===== src/rtl/rom_pkg.sv =====
// Shared definitions for the ROM bank and its program loader: bank mode
// encodings, column address split and loader state encoding.
package rom_pkg;

  localparam int ROM_ADDR_W = 11;
  localparam int CS_MSB     = 10;
  localparam int CS_LSB     = 7;
  localparam int IN_MSB     = 6;
  localparam int IN_LSB     = 0;

  localparam logic [1:0] MODE_READ  = 2'b00;
  localparam logic [1:0] MODE_WRITE = 2'b01;

  typedef enum logic [2:0] {
    ST_IDLE = 3'd0,
    ST_HI   = 3'd1,
    ST_LO   = 3'd2,
    ST_WR   = 3'd3,
    ST_FIN  = 3'd4
  } state_t;

  // Column address -> chip select of the 16-chip bank.
  function automatic logic [CS_MSB-CS_LSB:0] chip_sel(input logic [ROM_ADDR_W-1:0] addr);
    return addr[CS_MSB:CS_LSB];
  endfunction

  // Column address -> row inside the selected chip.
  function automatic logic [IN_MSB-IN_LSB:0] in_chip(input logic [ROM_ADDR_W-1:0] addr);
    return addr[IN_MSB:IN_LSB];
  endfunction

  // Running checksum of written words, modulo 2^16.
  function automatic logic [15:0] csum_add(input logic [15:0] acc, input logic [15:0] word);
    return acc + word;
  endfunction

endpackage


===== src/rtl/rom_loader_if.sv =====
// Byte-stream input and ROM bank write port of the program loader.
// master = the loader, slave = the byte source / ROM bank side.
interface rom_loader_if #(
  parameter int ADDR_W = 11
);

  logic [7:0]        byte_in;
  logic              byte_valid;
  logic              byte_ready;
  logic [ADDR_W-1:0] column_id;
  logic [15:0]       data;
  logic [1:0]        mode;

  modport master (
    input  byte_in,
    input  byte_valid,
    output byte_ready,
    output column_id,
    output data,
    output mode
  );

  modport slave (
    output byte_in,
    output byte_valid,
    input  byte_ready,
    input  column_id,
    input  data,
    input  mode
  );

endinterface


===== src/rtl/rom_loader.sv =====
// Program loader: packs a byte stream into 16-bit words (high byte first)
// and writes them to consecutive ROM columns, reporting a checksum at the end.
module rom_loader
  import rom_pkg::*;
#(
  parameter int ADDR_W = 11,
  parameter int CNT_W  = 12
) (
  input  logic              CLK,
  input  logic              RST,
  input  logic              start,
  input  logic [ADDR_W-1:0] base,
  input  logic [CNT_W-1:0]  count,
  rom_loader_if.master      bus,
  output logic              busy,
  output logic              done,
  output logic [15:0]       checksum,
  output logic              wrapped
);

  state_t            state_r;
  state_t            state_nxt_s;
  logic [ADDR_W-1:0] addr_r;
  logic [CNT_W-1:0]  remaining_r;
  logic [7:0]        word_hi_r;
  logic [15:0]       data_r;
  logic [ADDR_W-1:0] column_id_r;
  logic [1:0]        mode_r;
  logic              byte_ready_r;
  logic              busy_r;
  logic              done_r;
  logic [15:0]       checksum_r;
  logic              wrapped_r;

  // Next-state decode; start is only looked at in IDLE, so it is ignored while busy.
  always_comb begin
    state_nxt_s = state_r;
    case (state_r)
      ST_IDLE: begin
        if (start) begin
          if (count == '0) begin
            state_nxt_s = ST_FIN;
          end else begin
            state_nxt_s = ST_HI;
          end
        end else begin
          state_nxt_s = ST_IDLE;
        end
      end
      ST_HI: begin
        if (bus.byte_valid) begin
          state_nxt_s = ST_LO;
        end else begin
          state_nxt_s = ST_HI;
        end
      end
      ST_LO: begin
        if (bus.byte_valid) begin
          state_nxt_s = ST_WR;
        end else begin
          state_nxt_s = ST_LO;
        end
      end
      ST_WR: begin
        if (remaining_r == CNT_W'(1)) begin
          state_nxt_s = ST_FIN;
        end else begin
          state_nxt_s = ST_HI;
        end
      end
      ST_FIN: begin
        state_nxt_s = ST_IDLE;
      end
      default: begin
        state_nxt_s = ST_IDLE;
      end
    endcase
  end

  // State register.
  always_ff @(posedge CLK) begin
    if (RST) begin
      state_r <= ST_IDLE;
    end else begin
      state_r <= state_nxt_s;
    end
  end

  // Load bookkeeping and word packing; a half-built word is simply dropped on reset.
  always_ff @(posedge CLK) begin
    if (RST) begin
      addr_r      <= '0;
      remaining_r <= '0;
      word_hi_r   <= 8'h00;
      data_r      <= 16'h0000;
      column_id_r <= '0;
      checksum_r  <= 16'h0000;
      wrapped_r   <= 1'b0;
    end else begin
      case (state_r)
        ST_IDLE: begin
          if (start && (count != '0)) begin
            addr_r      <= base;
            remaining_r <= count;
            checksum_r  <= 16'h0000;
            wrapped_r   <= 1'b0;
          end
        end
        ST_HI: begin
          if (bus.byte_valid) begin
            word_hi_r <= bus.byte_in;
          end
        end
        ST_LO: begin
          // The write port is loaded as the low byte arrives so WR drives it directly.
          if (bus.byte_valid) begin
            data_r      <= {word_hi_r, bus.byte_in};
            column_id_r <= addr_r;
          end
        end
        ST_WR: begin
          checksum_r  <= csum_add(checksum_r, data_r);
          addr_r      <= addr_r + ADDR_W'(1);
          remaining_r <= remaining_r - CNT_W'(1);
          if (addr_r == {ADDR_W{1'b1}}) begin
            wrapped_r <= 1'b1;
          end
        end
        ST_FIN: begin
          remaining_r <= '0;
        end
        default: begin
          remaining_r <= '0;
        end
      endcase
    end
  end

  // Handshake and status outputs registered from the upcoming state.
  always_ff @(posedge CLK) begin
    if (RST) begin
      byte_ready_r <= 1'b0;
      mode_r       <= MODE_READ;
      busy_r       <= 1'b0;
      done_r       <= 1'b0;
    end else begin
      byte_ready_r <= (state_nxt_s == ST_HI) || (state_nxt_s == ST_LO);
      mode_r       <= (state_nxt_s == ST_WR) ? MODE_WRITE : MODE_READ;
      busy_r       <= (state_nxt_s != ST_IDLE);
      done_r       <= (state_nxt_s == ST_FIN);
    end
  end

  assign bus.byte_ready = byte_ready_r;
  assign bus.column_id  = column_id_r;
  assign bus.data       = data_r;
  assign bus.mode       = mode_r;
  assign busy           = busy_r;
  assign done           = done_r;
  assign checksum       = checksum_r;
  assign wrapped        = wrapped_r;

endmodule

===== src/flat_wrapper.sv =====
// flat-port wrapper written by rule: the top's interface ports become plain ports
module rom_loader_flat import rom_pkg::*;
#(
  parameter int ADDR_W = 11,
  parameter int CNT_W  = 12
)
  (CLK, RST, start, base, count, busy, done, checksum, wrapped, bus_byte_in, bus_byte_valid, bus_byte_ready, bus_column_id, bus_data, bus_mode);
  rom_loader_if #(.ADDR_W(ADDR_W)) bus_i ();
  input  logic CLK;
  input  logic RST;
  input  logic start;
  input  logic [ADDR_W-1:0] base;
  input  logic [CNT_W-1:0] count;
  output logic busy;
  output logic done;
  output logic [15:0] checksum;
  output logic wrapped;
  input wire logic [$bits(bus_i.byte_in)-1:0] bus_byte_in;
  input wire logic [$bits(bus_i.byte_valid)-1:0] bus_byte_valid;
  output wire logic [$bits(bus_i.byte_ready)-1:0] bus_byte_ready;
  output wire logic [$bits(bus_i.column_id)-1:0] bus_column_id;
  output wire logic [$bits(bus_i.data)-1:0] bus_data;
  output wire logic [$bits(bus_i.mode)-1:0] bus_mode;
  assign bus_i.byte_in = bus_byte_in;
  assign bus_i.byte_valid = bus_byte_valid;
  assign bus_byte_ready = bus_i.byte_ready;
  assign bus_column_id = bus_i.column_id;
  assign bus_data = bus_i.data;
  assign bus_mode = bus_i.mode;
  rom_loader #(.ADDR_W(ADDR_W), .CNT_W(CNT_W)) u_core (.CLK(CLK), .RST(RST), .start(start), .base(base), .count(count), .bus(bus_i), .busy(busy), .done(done), .checksum(checksum), .wrapped(wrapped));
endmodule

===== config.mk =====
export PLATFORM = asap7
export DESIGN_NAME = rom_loader_flat
export DESIGN_NICKNAME = d
export VERILOG_FILES = /design/src/rtl/rom_pkg.sv /design/src/rtl/rom_loader_if.sv /design/src/rtl/rom_loader.sv /design/src/flat_wrapper.sv
export SDC_FILE = /design/constraint.sdc
export NUM_CORES = 1
export LEC_CHECK = 0
export BUFFER_PORTS_ARGS = -buffer_cell BUFx2_ASAP7_75t_R
export CAP_MARGIN = 20
export CORE_MARGIN = 1
export CORE_UTILIZATION = 45
export CORNER = WC
export CTS_CLUSTER_SIZE = 16
export DETAILED_ROUTE_END_ITERATION = 12
export GPL_TIMING_DRIVEN = 0
export PLACE_DENSITY_LB_ADDON = 0.12
export SETUP_SLACK_MARGIN = 5.0
export SYNTH_ARGS = -nofsm -noshare
export SYNTH_HDL_FRONTEND = slang
export SYNTH_SLANG_ARGS = --single-unit

===== constraint.sdc =====
# times in ps, capacitances in fF
create_clock -name CLK -period 750 [get_ports CLK]
set_clock_uncertainty 5 [all_clocks]
set_input_delay 37.5 -clock CLK [delete_from_list [all_inputs] [get_ports CLK]]
set_output_delay 37.5 -clock CLK [all_outputs]
set_load 1 [all_outputs]

=== Word-level counts from Yosys, hierarchy flattened ===
Cells that the tools add are included.

* Register bits after elaboration: 83
* Bits of input ports: 35
* Output and inout port bits: 49
* Word-level logic and storage cells: 56

* Add/subtract/negate cells: 3
* Eq/ne operators: 11
* Multiplexer cells: 16
* Bitwise operators: 1
* Reductions and logical operators: 13

{| class="wikitable"
|+ Operators by type and width
! cell !! number
|-
| $pmux W12 S3 || 1
|-
| $pmux W16 S2 || 1
|-
| $pmux W11 S2 || 1
|-
| $add A16 B16 Y16 || 1
|-
| $mux W16 || 1
|-
| $eq A12 B1 Y1 const B || 1
|-
| $eq A3 B2 Y1 const B || 4
|-
| $logic_not A12 Y1 || 1
|-
| $mux W12 || 1
|-
| $pmux W3 S4 || 1
|-
| $reduce_bool A12 Y1 || 1
|-
| $sub A12 B1 Y12 const B || 1
|-
| $add A11 B1 Y11 const B || 1
|-
| $eq A11 B11 Y1 const B || 1
|-
| $mux W11 || 1
|-
| $mux W3 || 3
|-
| $reduce_and A2 Y1 || 4
|-
| $eq A3 B1 Y1 const B || 2
|-
| $mux W1 || 4
|-
| $ne A2 B1 Y1 const B || 2
|-
| $eq A3 B3 Y1 const B || 1
|-
| $logic_not A3 Y1 || 1
|-
| $reduce_and A3 Y1 || 1
|-
| $reduce_bool A3 Y1 || 1
|-
| 7 further kinds || 7
|}

=== Depth between registers and ports, before layout ===
Gate-level depths: netlist of run 1.

* Word-level depth: 6
* Gate-level depth with buffers: 9
* Depth with buffers taken out: 9

=== Worst setup path before layout of run 1 ===
No wires, ideal clock.

* Path kind: reg2reg
* Start: reg u_core.addr_r[2]
* End: reg u_core.addr_r[10]
* Setup time: 7.9 ps
* Arrival time: 496.0 ps
* Data required time: 737.1 ps
* Slack: 241.1 ps
* Stages on the path, launching flop included: 8
* Path buffers: 1
* Period minus slack after synthesis: 508.9 ps
* Path through: DFFHQNx1 > OR4x2 > OR4x2 > OR3x1 > OR4x1 > OA21x2 > OA211x2 > BUFx6f

* Cells in the longest elaborated chain, start to end: 2

{| class="wikitable"
|+ RTL lines
! what !! line !! RTL
|-
| start: declaration || rom_loader.sv:23 || <nowiki>logic [ADDR_W-1:0] addr_r;</nowiki>
|-
| start signal: assignment || rom_loader.sv:103 || <nowiki>addr_r <= base;</nowiki>
|-
| start signal: assignment || rom_loader.sv:123 || <nowiki>addr_r <= addr_r + ADDR_W'(1);</nowiki>
|-
| $add A11 B1 Y11 || rom_loader.sv:123 ||
|-
| $pmux W11 S2 || rom_loader.sv:100 || <nowiki>case (state_r)</nowiki>
|}

Every way passes these cells.
A chain may end at the register's enable or synchronous reset.

=== Final worst setup path of run 1 ===
* Start: reg u_core.checksum_r[2], in the netlist u_core.checksum[2]
* End: reg u_core.checksum_r[11], in the netlist u_core.checksum[11]

* Cells in the longest elaborated chain, start to end: 2

{| class="wikitable"
|+ RTL lines
! what !! line !! RTL
|-
| start: declaration || rom_loader.sv:32 || <nowiki>logic [15:0] checksum_r;</nowiki>
|-
| start signal: assignment || rom_loader.sv:122 || <nowiki>checksum_r <= csum_add(checksum_r, data_r);</nowiki>
|-
| $add A16 B16 Y16 || rom_pkg.sv:34 || <nowiki>return acc + word;</nowiki>
|-
| $pmux W16 S2 || rom_loader.sv:100 ||
|}

Every way passes these cells.

==> flow_summary.ini, run 1 <==
[run_status]
status = finished, final reports clean

[detailed_routing]
vias = 6039
wl_m2_um = 711
m4_wirelength_um = 167
routed-wl-m3_um = 889
drc = 0
via_per_inst = 7.23
routed_wirelength_mm = 1.82
ant_nets = 0
initialDrtViolationCount = 179
wire_per_inst_um = 2.18
dr.pass1.iters = 3

[timing]
fmax_mhz = 1860
worst_pin_slew_ps = 124
setup_viol = 0
tns_ps = 0
rsz0062_at_grt = no
fin_crit_sh = 0.716
finalWorstSetupSlack_ps = 213
drv_slew = 0
slew_headroom = 0.611
timing.final.crit_period_ps = 537
hold_viol = 0

[yosys]
syn_area_sq_um = 75.5
synth_common_cells = DFFHQNx1, INVx1, BUFx2, OA211x2, NAND2x1
synth.ff_latch_count = 81
synthTopCellsByArea = DFFHQNx1, BUFx2, OA211x2
syn-instance-count = 632
synthFlopType = DFFHQNx1
syn_avg_cell_area_sq_um = 0.119
yosysMostFrequentCell = DFFHQNx1
synth_seq_area_share = 0.313
yosysWarnings = 1
synth.distinct_cells = 38
syn_nets = 668
synth_top_area_share = 0.313
synth-async-reset-ratio = 0
synth_area_leader_cell = DFFHQNx1

[critical_path]
crit_buf_inv = 2
r2r_start = u_core.checksum[2]$_SDFFE_PP0P_
cp_max_fo = 7
start_kind = register
slowest_stage = DFFHQNx1
worst_path_largest_cell_delay_ps = 79
cp_top_family = compound AO/OA/AOI/OAI gates
worstRegToRegCells = 9
crit_required_ps = 823
cp.arrival_ps = 610
crit_start = u_core.checksum[2]$_SDFFE_PP0P_
crit_path_end = u_core.checksum[11]$_SDFFE_PP0P_
reg2reg_slack_ps = 213
worst_r2r_endpoint = u_core.checksum[11]$_SDFFE_PP0P_
path_class = register to register
path_cells = BUFx2 > OA211x2 > AOI211x1 > AOI221x1 > OAI21x1 > XNOR2x2 > OAI21x1 > AO32x1 > BUFx2
cp.depth = 9
end_kind = register

[final_layout]
antenna_cells = 0
layout-drive-gt1-share = 0.468
fin_nets = 772
fillers = 922
area_delta_synth_final_pct = 15.7

[clocking]
h-tree-depth = 3
cts_root_buffer = BUFx4
cts.clk_slew.worst_paths_ps = 42
cts_sinks = 81
cts_setup_buffers = 0
cts_buffer_depth = 2
clk_latency_ps = 96
numCtsBuffers = 9
cts_tree = built

[die]
io-pin-count = 84
rows = 47
fp.dieH_um = 14.9
coreArea_sq_um = 164
start_util = 0.461
fp.dieArea_sq_um = 223
dieWidth_um = 14.9

[grt]
grt_pass1_wl_mm = 2.81
globalRouteOverflowTotal = 0
grt_pass1_vias = 5560
grt_util_all_layers = 0.0989
grt_max_degree = 15

[job]
maxCapViolCount = 0

[power]
irDropWorstVdd_uv = 883
power_per_cell_area_nw_per_um2 = 2760
leakagePower_nw = 1210

[worst_hold_path]
hold_path.class = input port to register
whs_path_depth = 4

[placed_design]
place_ws_ps = 214
gp_congestion = 0.567
port_buffers = 82
hpwl_mm = 1.37
-- area by class of cell --
cell class / count / area [sq um] / area share
Multi-Input combinational cell: 394 / 42.5 / 0.487
Sequential cell: 81 / 23.6 / 0.270
Timing Repair Buffer: 93 / 6.78 / 0.0776
Buffer: 78 / 5.83 / 0.0668
Inverter: 78 / 3.41 / 0.0391
Tap cell: 94 / 2.74 / 0.0314
Clock buffer: 13 / 1.84 / 0.0210
Clock inverter: 3 / 0.525 / 0.00601
Tie cell: 1 / 0.0437 / 0.000501
-- layer usage --
layer / track usage / part of all wire
M6: 0 / 0
M4: 0.0253 / 0.092
M3: 0.201 / 0.49
M2: 0.225 / 0.39
M7: 0 / 0
M5: 0.0279 / 0.027
-- where the power goes --
| group | internal, mW | total (mW) | switching [mW] |
|---|---|---|---|
| Clock | 0.0393 | 0.0779 | 0.0386 |
| Combinational | 0.0252 | 0.0496 | 0.0235 |
| Sequential | 0.108 | 0.114 | 0.00522 |
| Total | 0.173 | 0.241 | 0.0673 |
-- timing repair --
item / 4_1_cts / 5_1_grt
hold buffers: 10 / 1
resized for setup: 0 / 0
hold endpoints to repair: 11 / 1
-- kinds of logic after synthesis --
kind of cell / synth area share
AND/OR/NAND/NOR: 0.225
AO/OA/AOI/OAI: 0.273
buffers and inverters: 0.123
flip-flops: 0.313
XOR/XNOR: 0.0468
adder cells (fa/ha/maj): 0.0184
other: 0.000580
-- sequential cells by signal, summed over array words and instances, names as in the netlist, 2 cells and up --
name	flops
u_core.bus.data	16
u_core.checksum	16
u_core.remaining_r	12
u_core.addr_r	11
u_core.bus.column_id	11
u_core.word_hi_r	8
u_core.state_r	2
-- tightest hold or removal path: stages --
cell,delay (ps)
BUFx2,19
BUFx2,35
AO21x1,29
INVx1,14
-- per-stage QoR --
stage | cells | cell area (sq um) | hold slack, ps | util | total power, mW
after floorplan | 632 | 75.5 | 48.6 | - | 0.155
after detailed placement | 808 | 84.2 | 84.1 | 0.514 | 0.166
after global placement | 808 | 84.2 | 82.6 | 0.514 | 0.166
after CTS | 834 | 87.3 | 0.656 | 0.533 | 0.242
after global routing | 835 | 87.3 | 2.21 | 0.533 | 0.248
final | 835 | 87.3 | 9.24 | 0.533 | 0.241
-- layout by cell type (no fill, tap or decap), types with 9 or more instances in the layout --
master    count
OR2x2        13
OR3x1        23
AND2x2       30
MAJx2         9
XNOR2x2       9
NAND2x1      40
BUFx4         9
BUFx2       170
NOR2x1       31
AOI21x1      17
DFFHQNx1     81
XOR2x2       13
INVx1        78
AND4x1       11
AO21x1       31
AND3x1       21
OA21x2       31
AO32x1       13
OA211x2      44
-- how the worst min path moves through the flow --
stage | startpoint | to | slack (ps)
floorplan | RST | u_core.state_r[0]$_SDFF_PP0_ | 49
global placement | u_core.wrapped$_SDFFE_PP0P_ | u_core.wrapped$_SDFFE_PP0P_ | 83
detailed placement | u_core.wrapped$_SDFFE_PP0P_ | u_core.wrapped$_SDFFE_PP0P_ | 84
CTS | count[5] | u_core.remaining_r[5]$_SDFFE_PP0P_ | 0.7
global route | bus_byte_in[2] | u_core.word_hi_r[2]$_SDFFE_PP0P_ | 2
finish | RST | u_core.state_r[0]$_SDFF_PP0_ | 9
(Power assumes the default switching activity.)
==> run 2: changes to the inputs <==
==> constraint.sdc (replaced) <==
# times in ps, capacitances in fF
create_clock -name CLK -period 560 [get_ports CLK]
set_clock_uncertainty 5 [all_clocks]
set_input_delay 28 -clock CLK [delete_from_list [all_inputs] [get_ports CLK]]
set_output_delay 28 -clock CLK [all_outputs]
set_load 1 [all_outputs]
==> run 2 against run 1 <==
Compared with the run above:
- clock-buffer cell count unchanged
- via count up 0.43%
- wire length rose by 0.66%
- highest routed layer unchanged
==> flow_summary.ini, run 2 (synthesis results as in run 1) <==
[critical_path]
slowest_stage = DFFHQNx1
path_cells = OR4x2 > OR4x2 > OR3x1 > OR4x1 > OA21x2 > OA211x2 > BUFx6f
end_kind = register
cp.arrival_ps = 625
path_class = register to register
cp_max_fo = 5
reg2reg_slack_ps = 28
start_kind = register
crit_required_ps = 653
crit_buf_inv = 1
worst_path_largest_cell_delay_ps = 108
cp_common_cell = OR4x2
cp_top_family = simple AND/OR/NAND/NOR gates

[timing]
tns_ps = 0
hold_viol = 0
setup_viol = 0
timing.final.crit_period_ps = 532
fmax_mhz = 1880
drv_slew = 0
fin_crit_sh = 0.950
worst_pin_slew_ps = 124
slew_headroom = 0.613
rsz0062_at_grt = no

[placed_design]
gp_congestion = 0.567
port_buffers = 82
dp.cells = 808
hpwl_mm = 1.37

[final_layout]
final_cell_mix = BUFx2, DFFHQNx1, INVx1, OA211x2, NAND2x1
finalNonFillerCells = 846
layout-drive-gt1-share = 0.476
area_delta_synth_final_pct = 16.8
antenna_cells = 0
fin_nets = 783
layout_commonest_cell = BUFx2

[power]
irDropWorstVdd_uv = 1180
combPwrFrac = 0.207
p_int_uw = 232
leakagePower_nw = 1220
p_sw_uw = 90.5
sequentialPowerShare = 0.470
p_sw_frac = 0.280
power_per_cell_area_nw_per_um2 = 3670
p_clk_frac = 0.323

[grt]
grt_util_all_layers = 0.0991
grt_pass1_vias = 5591
grt_max_degree = 15
grt_pass1_wl_mm = 2.82
globalRouteOverflowTotal = 0

[clocking]
numCtsBuffers = 9
cts_sinks = 81
clk_latency_ps = 96
cts_tree = built
cts.clk_slew.worst_paths_ps = 43
cts_root_buffer = BUFx4
h-tree-depth = 3
cts_buffer_depth = 2

[die]
coreArea_sq_um = 164
fp.dieArea_sq_um = 223
dieWidth_um = 14.9
io-pin-count = 84
fp.dieH_um = 14.9
rows = 47
start_util = 0.461

[detailed_routing]
via_per_inst = 7.17
wire_per_inst_um = 2.16
drc = 0
dr.pass1.iters = 4
initialDrtViolationCount = 190
routed-wl-m3_um = 892
ant_nets = 0
routed_wirelength_mm = 1.83
vias = 6065
highest_layer = M5
m4_wirelength_um = 161
wl_m2_um = 725

[job]
maxCapViolCount = 0

[worst_hold_path]
hold_path.class = input port to register

[run_status]
status = finished, final reports clean
-- run 2: cell types whose count changed in the layout (fill, tap and decap cells not counted), sizes merged --
cell and delta:
BUF +11
-- run 2: routing by layer --
layer,vias up,track usage
M7,-,0
M6,0,0
M5,0,0.0279
M2,3278,0.226
M1,2370,-
M3,359,0.202
M4,58,0.0247
-- run 2: cell type report --
class	count	area, sq um
Buffer	78	5.83
Clock buffer	13	1.84
Clock inverter	3	0.525
Fill cell	920	75.6
Inverter	78	3.41
Multi-Input combinational cell	394	42.5
Sequential cell	81	23.6
Tap cell	94	2.74
Tie cell	1	0.0437
Timing Repair Buffer	104	7.58
-- run 2: metrics by stage --
step           hold WS [ps]  cell area, sq um   util  power, mW  worst slack, ps
3_3_place_gp           82.6              84.2  0.514      0.222             28.5
6_report               6.34              88.1  0.538      0.324             28.2
2_1_floorplan          39.1              75.5      -      0.208             51.1
3_5_place_dp           84.1              84.2  0.514      0.222             24.5
4_1_cts              0.0112              87.9  0.537      0.324             22.2
5_1_grt               0.478              88.1  0.538      0.332             9.93
-- run 2: worst register-to-register path, delay by kind of cell (launching register included) --
family	cells	stage delay, ps
AO/OA/AOI/OAI	2	82
buffers and inverters	1	27
flip-flops	1	108
AND/OR/NAND/NOR	4	313
-- run 2: repair_timing --
action / CTS / global route
resized for setup: 0 / 0
endpoints found under the hold margin: 19 / 3
setup buffers: 0 / 0
endpoints found under the setup margin: 0 / 2
hold buffers: 19 / 3
-- run 2: path summary, 6_finish.rpt --
| check | from | to | cells past startpoint |
|---|---|---|---|
| hold reg to reg | u_core.wrapped$_SDFFE_PP0P_ | u_core.wrapped$_SDFFE_PP0P_ | 1 |
| setup reg to reg | u_core.addr_r[2]$_SDFFE_PP0P_ | u_core.addr_r[10]$_SDFFE_PP0P_ | 7 |
| hold / removal | count[2] | u_core.remaining_r[2]$_SDFFE_PP0P_ | 5 |
| setup / recovery | u_core.addr_r[2]$_SDFFE_PP0P_ | u_core.addr_r[10]$_SDFFE_PP0P_ | 7 |
-- run 2: power by group through the flow --
stage	clock network [mW]	registers [mW]	logic, mW
finish	0.104	0.152	0.0671
CTS	0.106	0.152	0.0666
detailed placement	0	0.158	0.0646
global placement	0	0.158	0.0644
global route	0.110	0.152	0.0704
floorplan	0	0.157	0.0513
==> run 3: changes to the inputs <==
==> constraint.sdc (replaced) <==
# times in ps, capacitances in fF
create_clock -name CLK -period 570 [get_ports CLK]
set_clock_uncertainty 5 [all_clocks]
set_input_delay 28.5 -clock CLK [delete_from_list [all_inputs] [get_ports CLK]]
set_output_delay 28.5 -clock CLK [all_outputs]
set_load 1 [all_outputs]
==> run 3 against run 2 <==
Compared with the run above:
- sequential cell count stayed put
- wire length fell by 0.11%
- sequential share of layout area did not move
- hold slack gained 0.66 ps
- largest power group unchanged
- non-clock buffer count unchanged
==> flow_summary.ini, run 3 (synthesis results as in run 1) <==
[timing]
setup_viol = 0
hold_viol = 0
rsz0062_at_grt = no
slew_headroom = 0.612
fmax_mhz = 1870
drv_slew = 0
tns_ps = 0
worst_pin_slew_ps = 124
timing.final.crit_period_ps = 535
fin_crit_sh = 0.938

[clocking]
cts_resized = 0
cts_root_buffer = BUFx4
cts_tree = built
cts_setup_buffers = 0
cts_sinks = 81
cts_buffer_depth = 2
h-tree-depth = 3
numCtsBuffers = 9
cts.clk_slew.worst_paths_ps = 43
clk_latency_ps = 96

[detailed_routing]
ant_nets = 0
drc = 0
m4_wirelength_um = 163
dr.pass1.iters = 4
routed-wl-m3_um = 894
initialDrtViolationCount = 199
wire_per_inst_um = 2.16
wl_m2_um = 720
vias = 6073
via_per_inst = 7.18
routed_wirelength_mm = 1.83

[final_layout]
layout_commonest_cell = BUFx2
layout-drive-gt1-share = 0.476
area_delta_synth_final_pct = 16.8
fin_nets = 783
antenna_cells = 0
fin_area_sq_um = 88.1
final_cell_mix = BUFx2, DFFHQNx1, INVx1, OA211x2, NAND2x1

[grt]
grt_pass1_wl_mm = 2.81
grt_pass1_vias = 5579
globalRouteOverflowTotal = 0
grt_max_degree = 15
grt_util_all_layers = 0.0990

[run_status]
status = finished, final reports clean

[critical_path]
cp.arrival_ps = 608
crit_buf_inv = 2
cp_top_family = compound AO/OA/AOI/OAI gates
worst_path_largest_cell_delay_ps = 79
path_class = register to register
path_cells = BUFx2 > OA211x2 > AOI211x1 > AOI221x1 > OAI21x1 > XNOR2x2 > OAI21x1 > AO32x1 > BUFx2
crit_required_ps = 643
start_kind = register
cp_max_fo = 7
end_kind = register
slowest_stage = DFFHQNx1

[power]
power_per_cell_area_nw_per_um2 = 3610
irDropWorstVdd_uv = 1160
leakagePower_nw = 1220

[die]
fp.dieH_um = 14.9
rows = 47
dieWidth_um = 14.9
io-pin-count = 84
start_util = 0.461
fp.dieArea_sq_um = 223
coreArea_sq_um = 164

[placed_design]
hpwl_mm = 1.37
gp_congestion = 0.567
port_buffers = 82
dpl-instance-area_sq_um = 84.2

[worst_hold_path]
hold_path.class = input port to register

[job]
maxCapViolCount = 0
[run 3: cell type report]
| class | instances | area (sq um) |
|---|---|---|
| fillers | 920 | 75.6 |
| multi-input cells | 394 | 42.5 |
| flip-flops and latches | 81 | 23.6 |
| repair buffers | 104 | 7.58 |
| plain buffers | 78 | 5.83 |
| inverters | 78 | 3.41 |
| well taps | 94 | 2.74 |
| clock buffers | 13 | 1.84 |
| clock inverters | 3 | 0.525 |
| tie cells | 1 | 0.0437 |
[run 3: what timing repair did]
item                                    CTS  global route
hold endpoints to repair                 17             5
hold buffers                             17             5
endpoints found under the setup margin    0             0
[run 3: tightest hold or removal path, stage by stage]
cell,delay (ps)
BUFx2,23
BUFx2,29
AOI22x1,14
OA21x2,30
NOR2x1,11
[run 3: per-stage QoR]
| step | instances | setup slack [ps] | power [mW] | hold WS [ps] | utilization |
|---|---|---|---|---|---|
| CTS | 841 | 32.2 | 0.318 | 0.149 | 0.536 |
| global placement | 808 | 38.5 | 0.218 | 82.6 | 0.514 |
| detailed placement | 808 | 34.5 | 0.218 | 84.1 | 0.514 |
| global route | 846 | 10.3 | 0.327 | 0.978 | 0.538 |
| finish | 846 | 35.1 | 0.318 | 7.00 | 0.538 |
| floorplan | 632 | 61.1 | 0.204 | 39.6 | - |
[run 3: layer usage]
layer,part of all wire,up-vias,GRT usage
M1,-,2370,-
M2,0.39,3273,0.226
M3,0.49,370,0.201
M4,0.089,60,0.0249
M5,0.027,0,0.0279
M6,0,0,0
M7,0,-,0
[run 3: worst paths after layout]
kind / start / to / slack [ps] / cells past startpoint
max: u_core.checksum[2]$_SDFFE_PP0P_ / u_core.checksum[11]$_SDFFE_PP0P_ / 35 / 9
min: count[2] / u_core.remaining_r[2]$_SDFFE_PP0P_ / 7 / 5
max reg2reg: u_core.checksum[2]$_SDFFE_PP0P_ / u_core.checksum[11]$_SDFFE_PP0P_ / 35 / 9
min reg2reg: u_core.wrapped$_SDFFE_PP0P_ / u_core.wrapped$_SDFFE_PP0P_ / 83 / 1
[run 3: power breakdown]
part | switching, mW | internal (mW) | total, mW
Sequential | 0.00690 | 0.142 | 0.149
Clock | 0.0509 | 0.0517 | 0.103
Combinational | 0.0312 | 0.0339 | 0.0660
Total | 0.0889 | 0.228 | 0.318
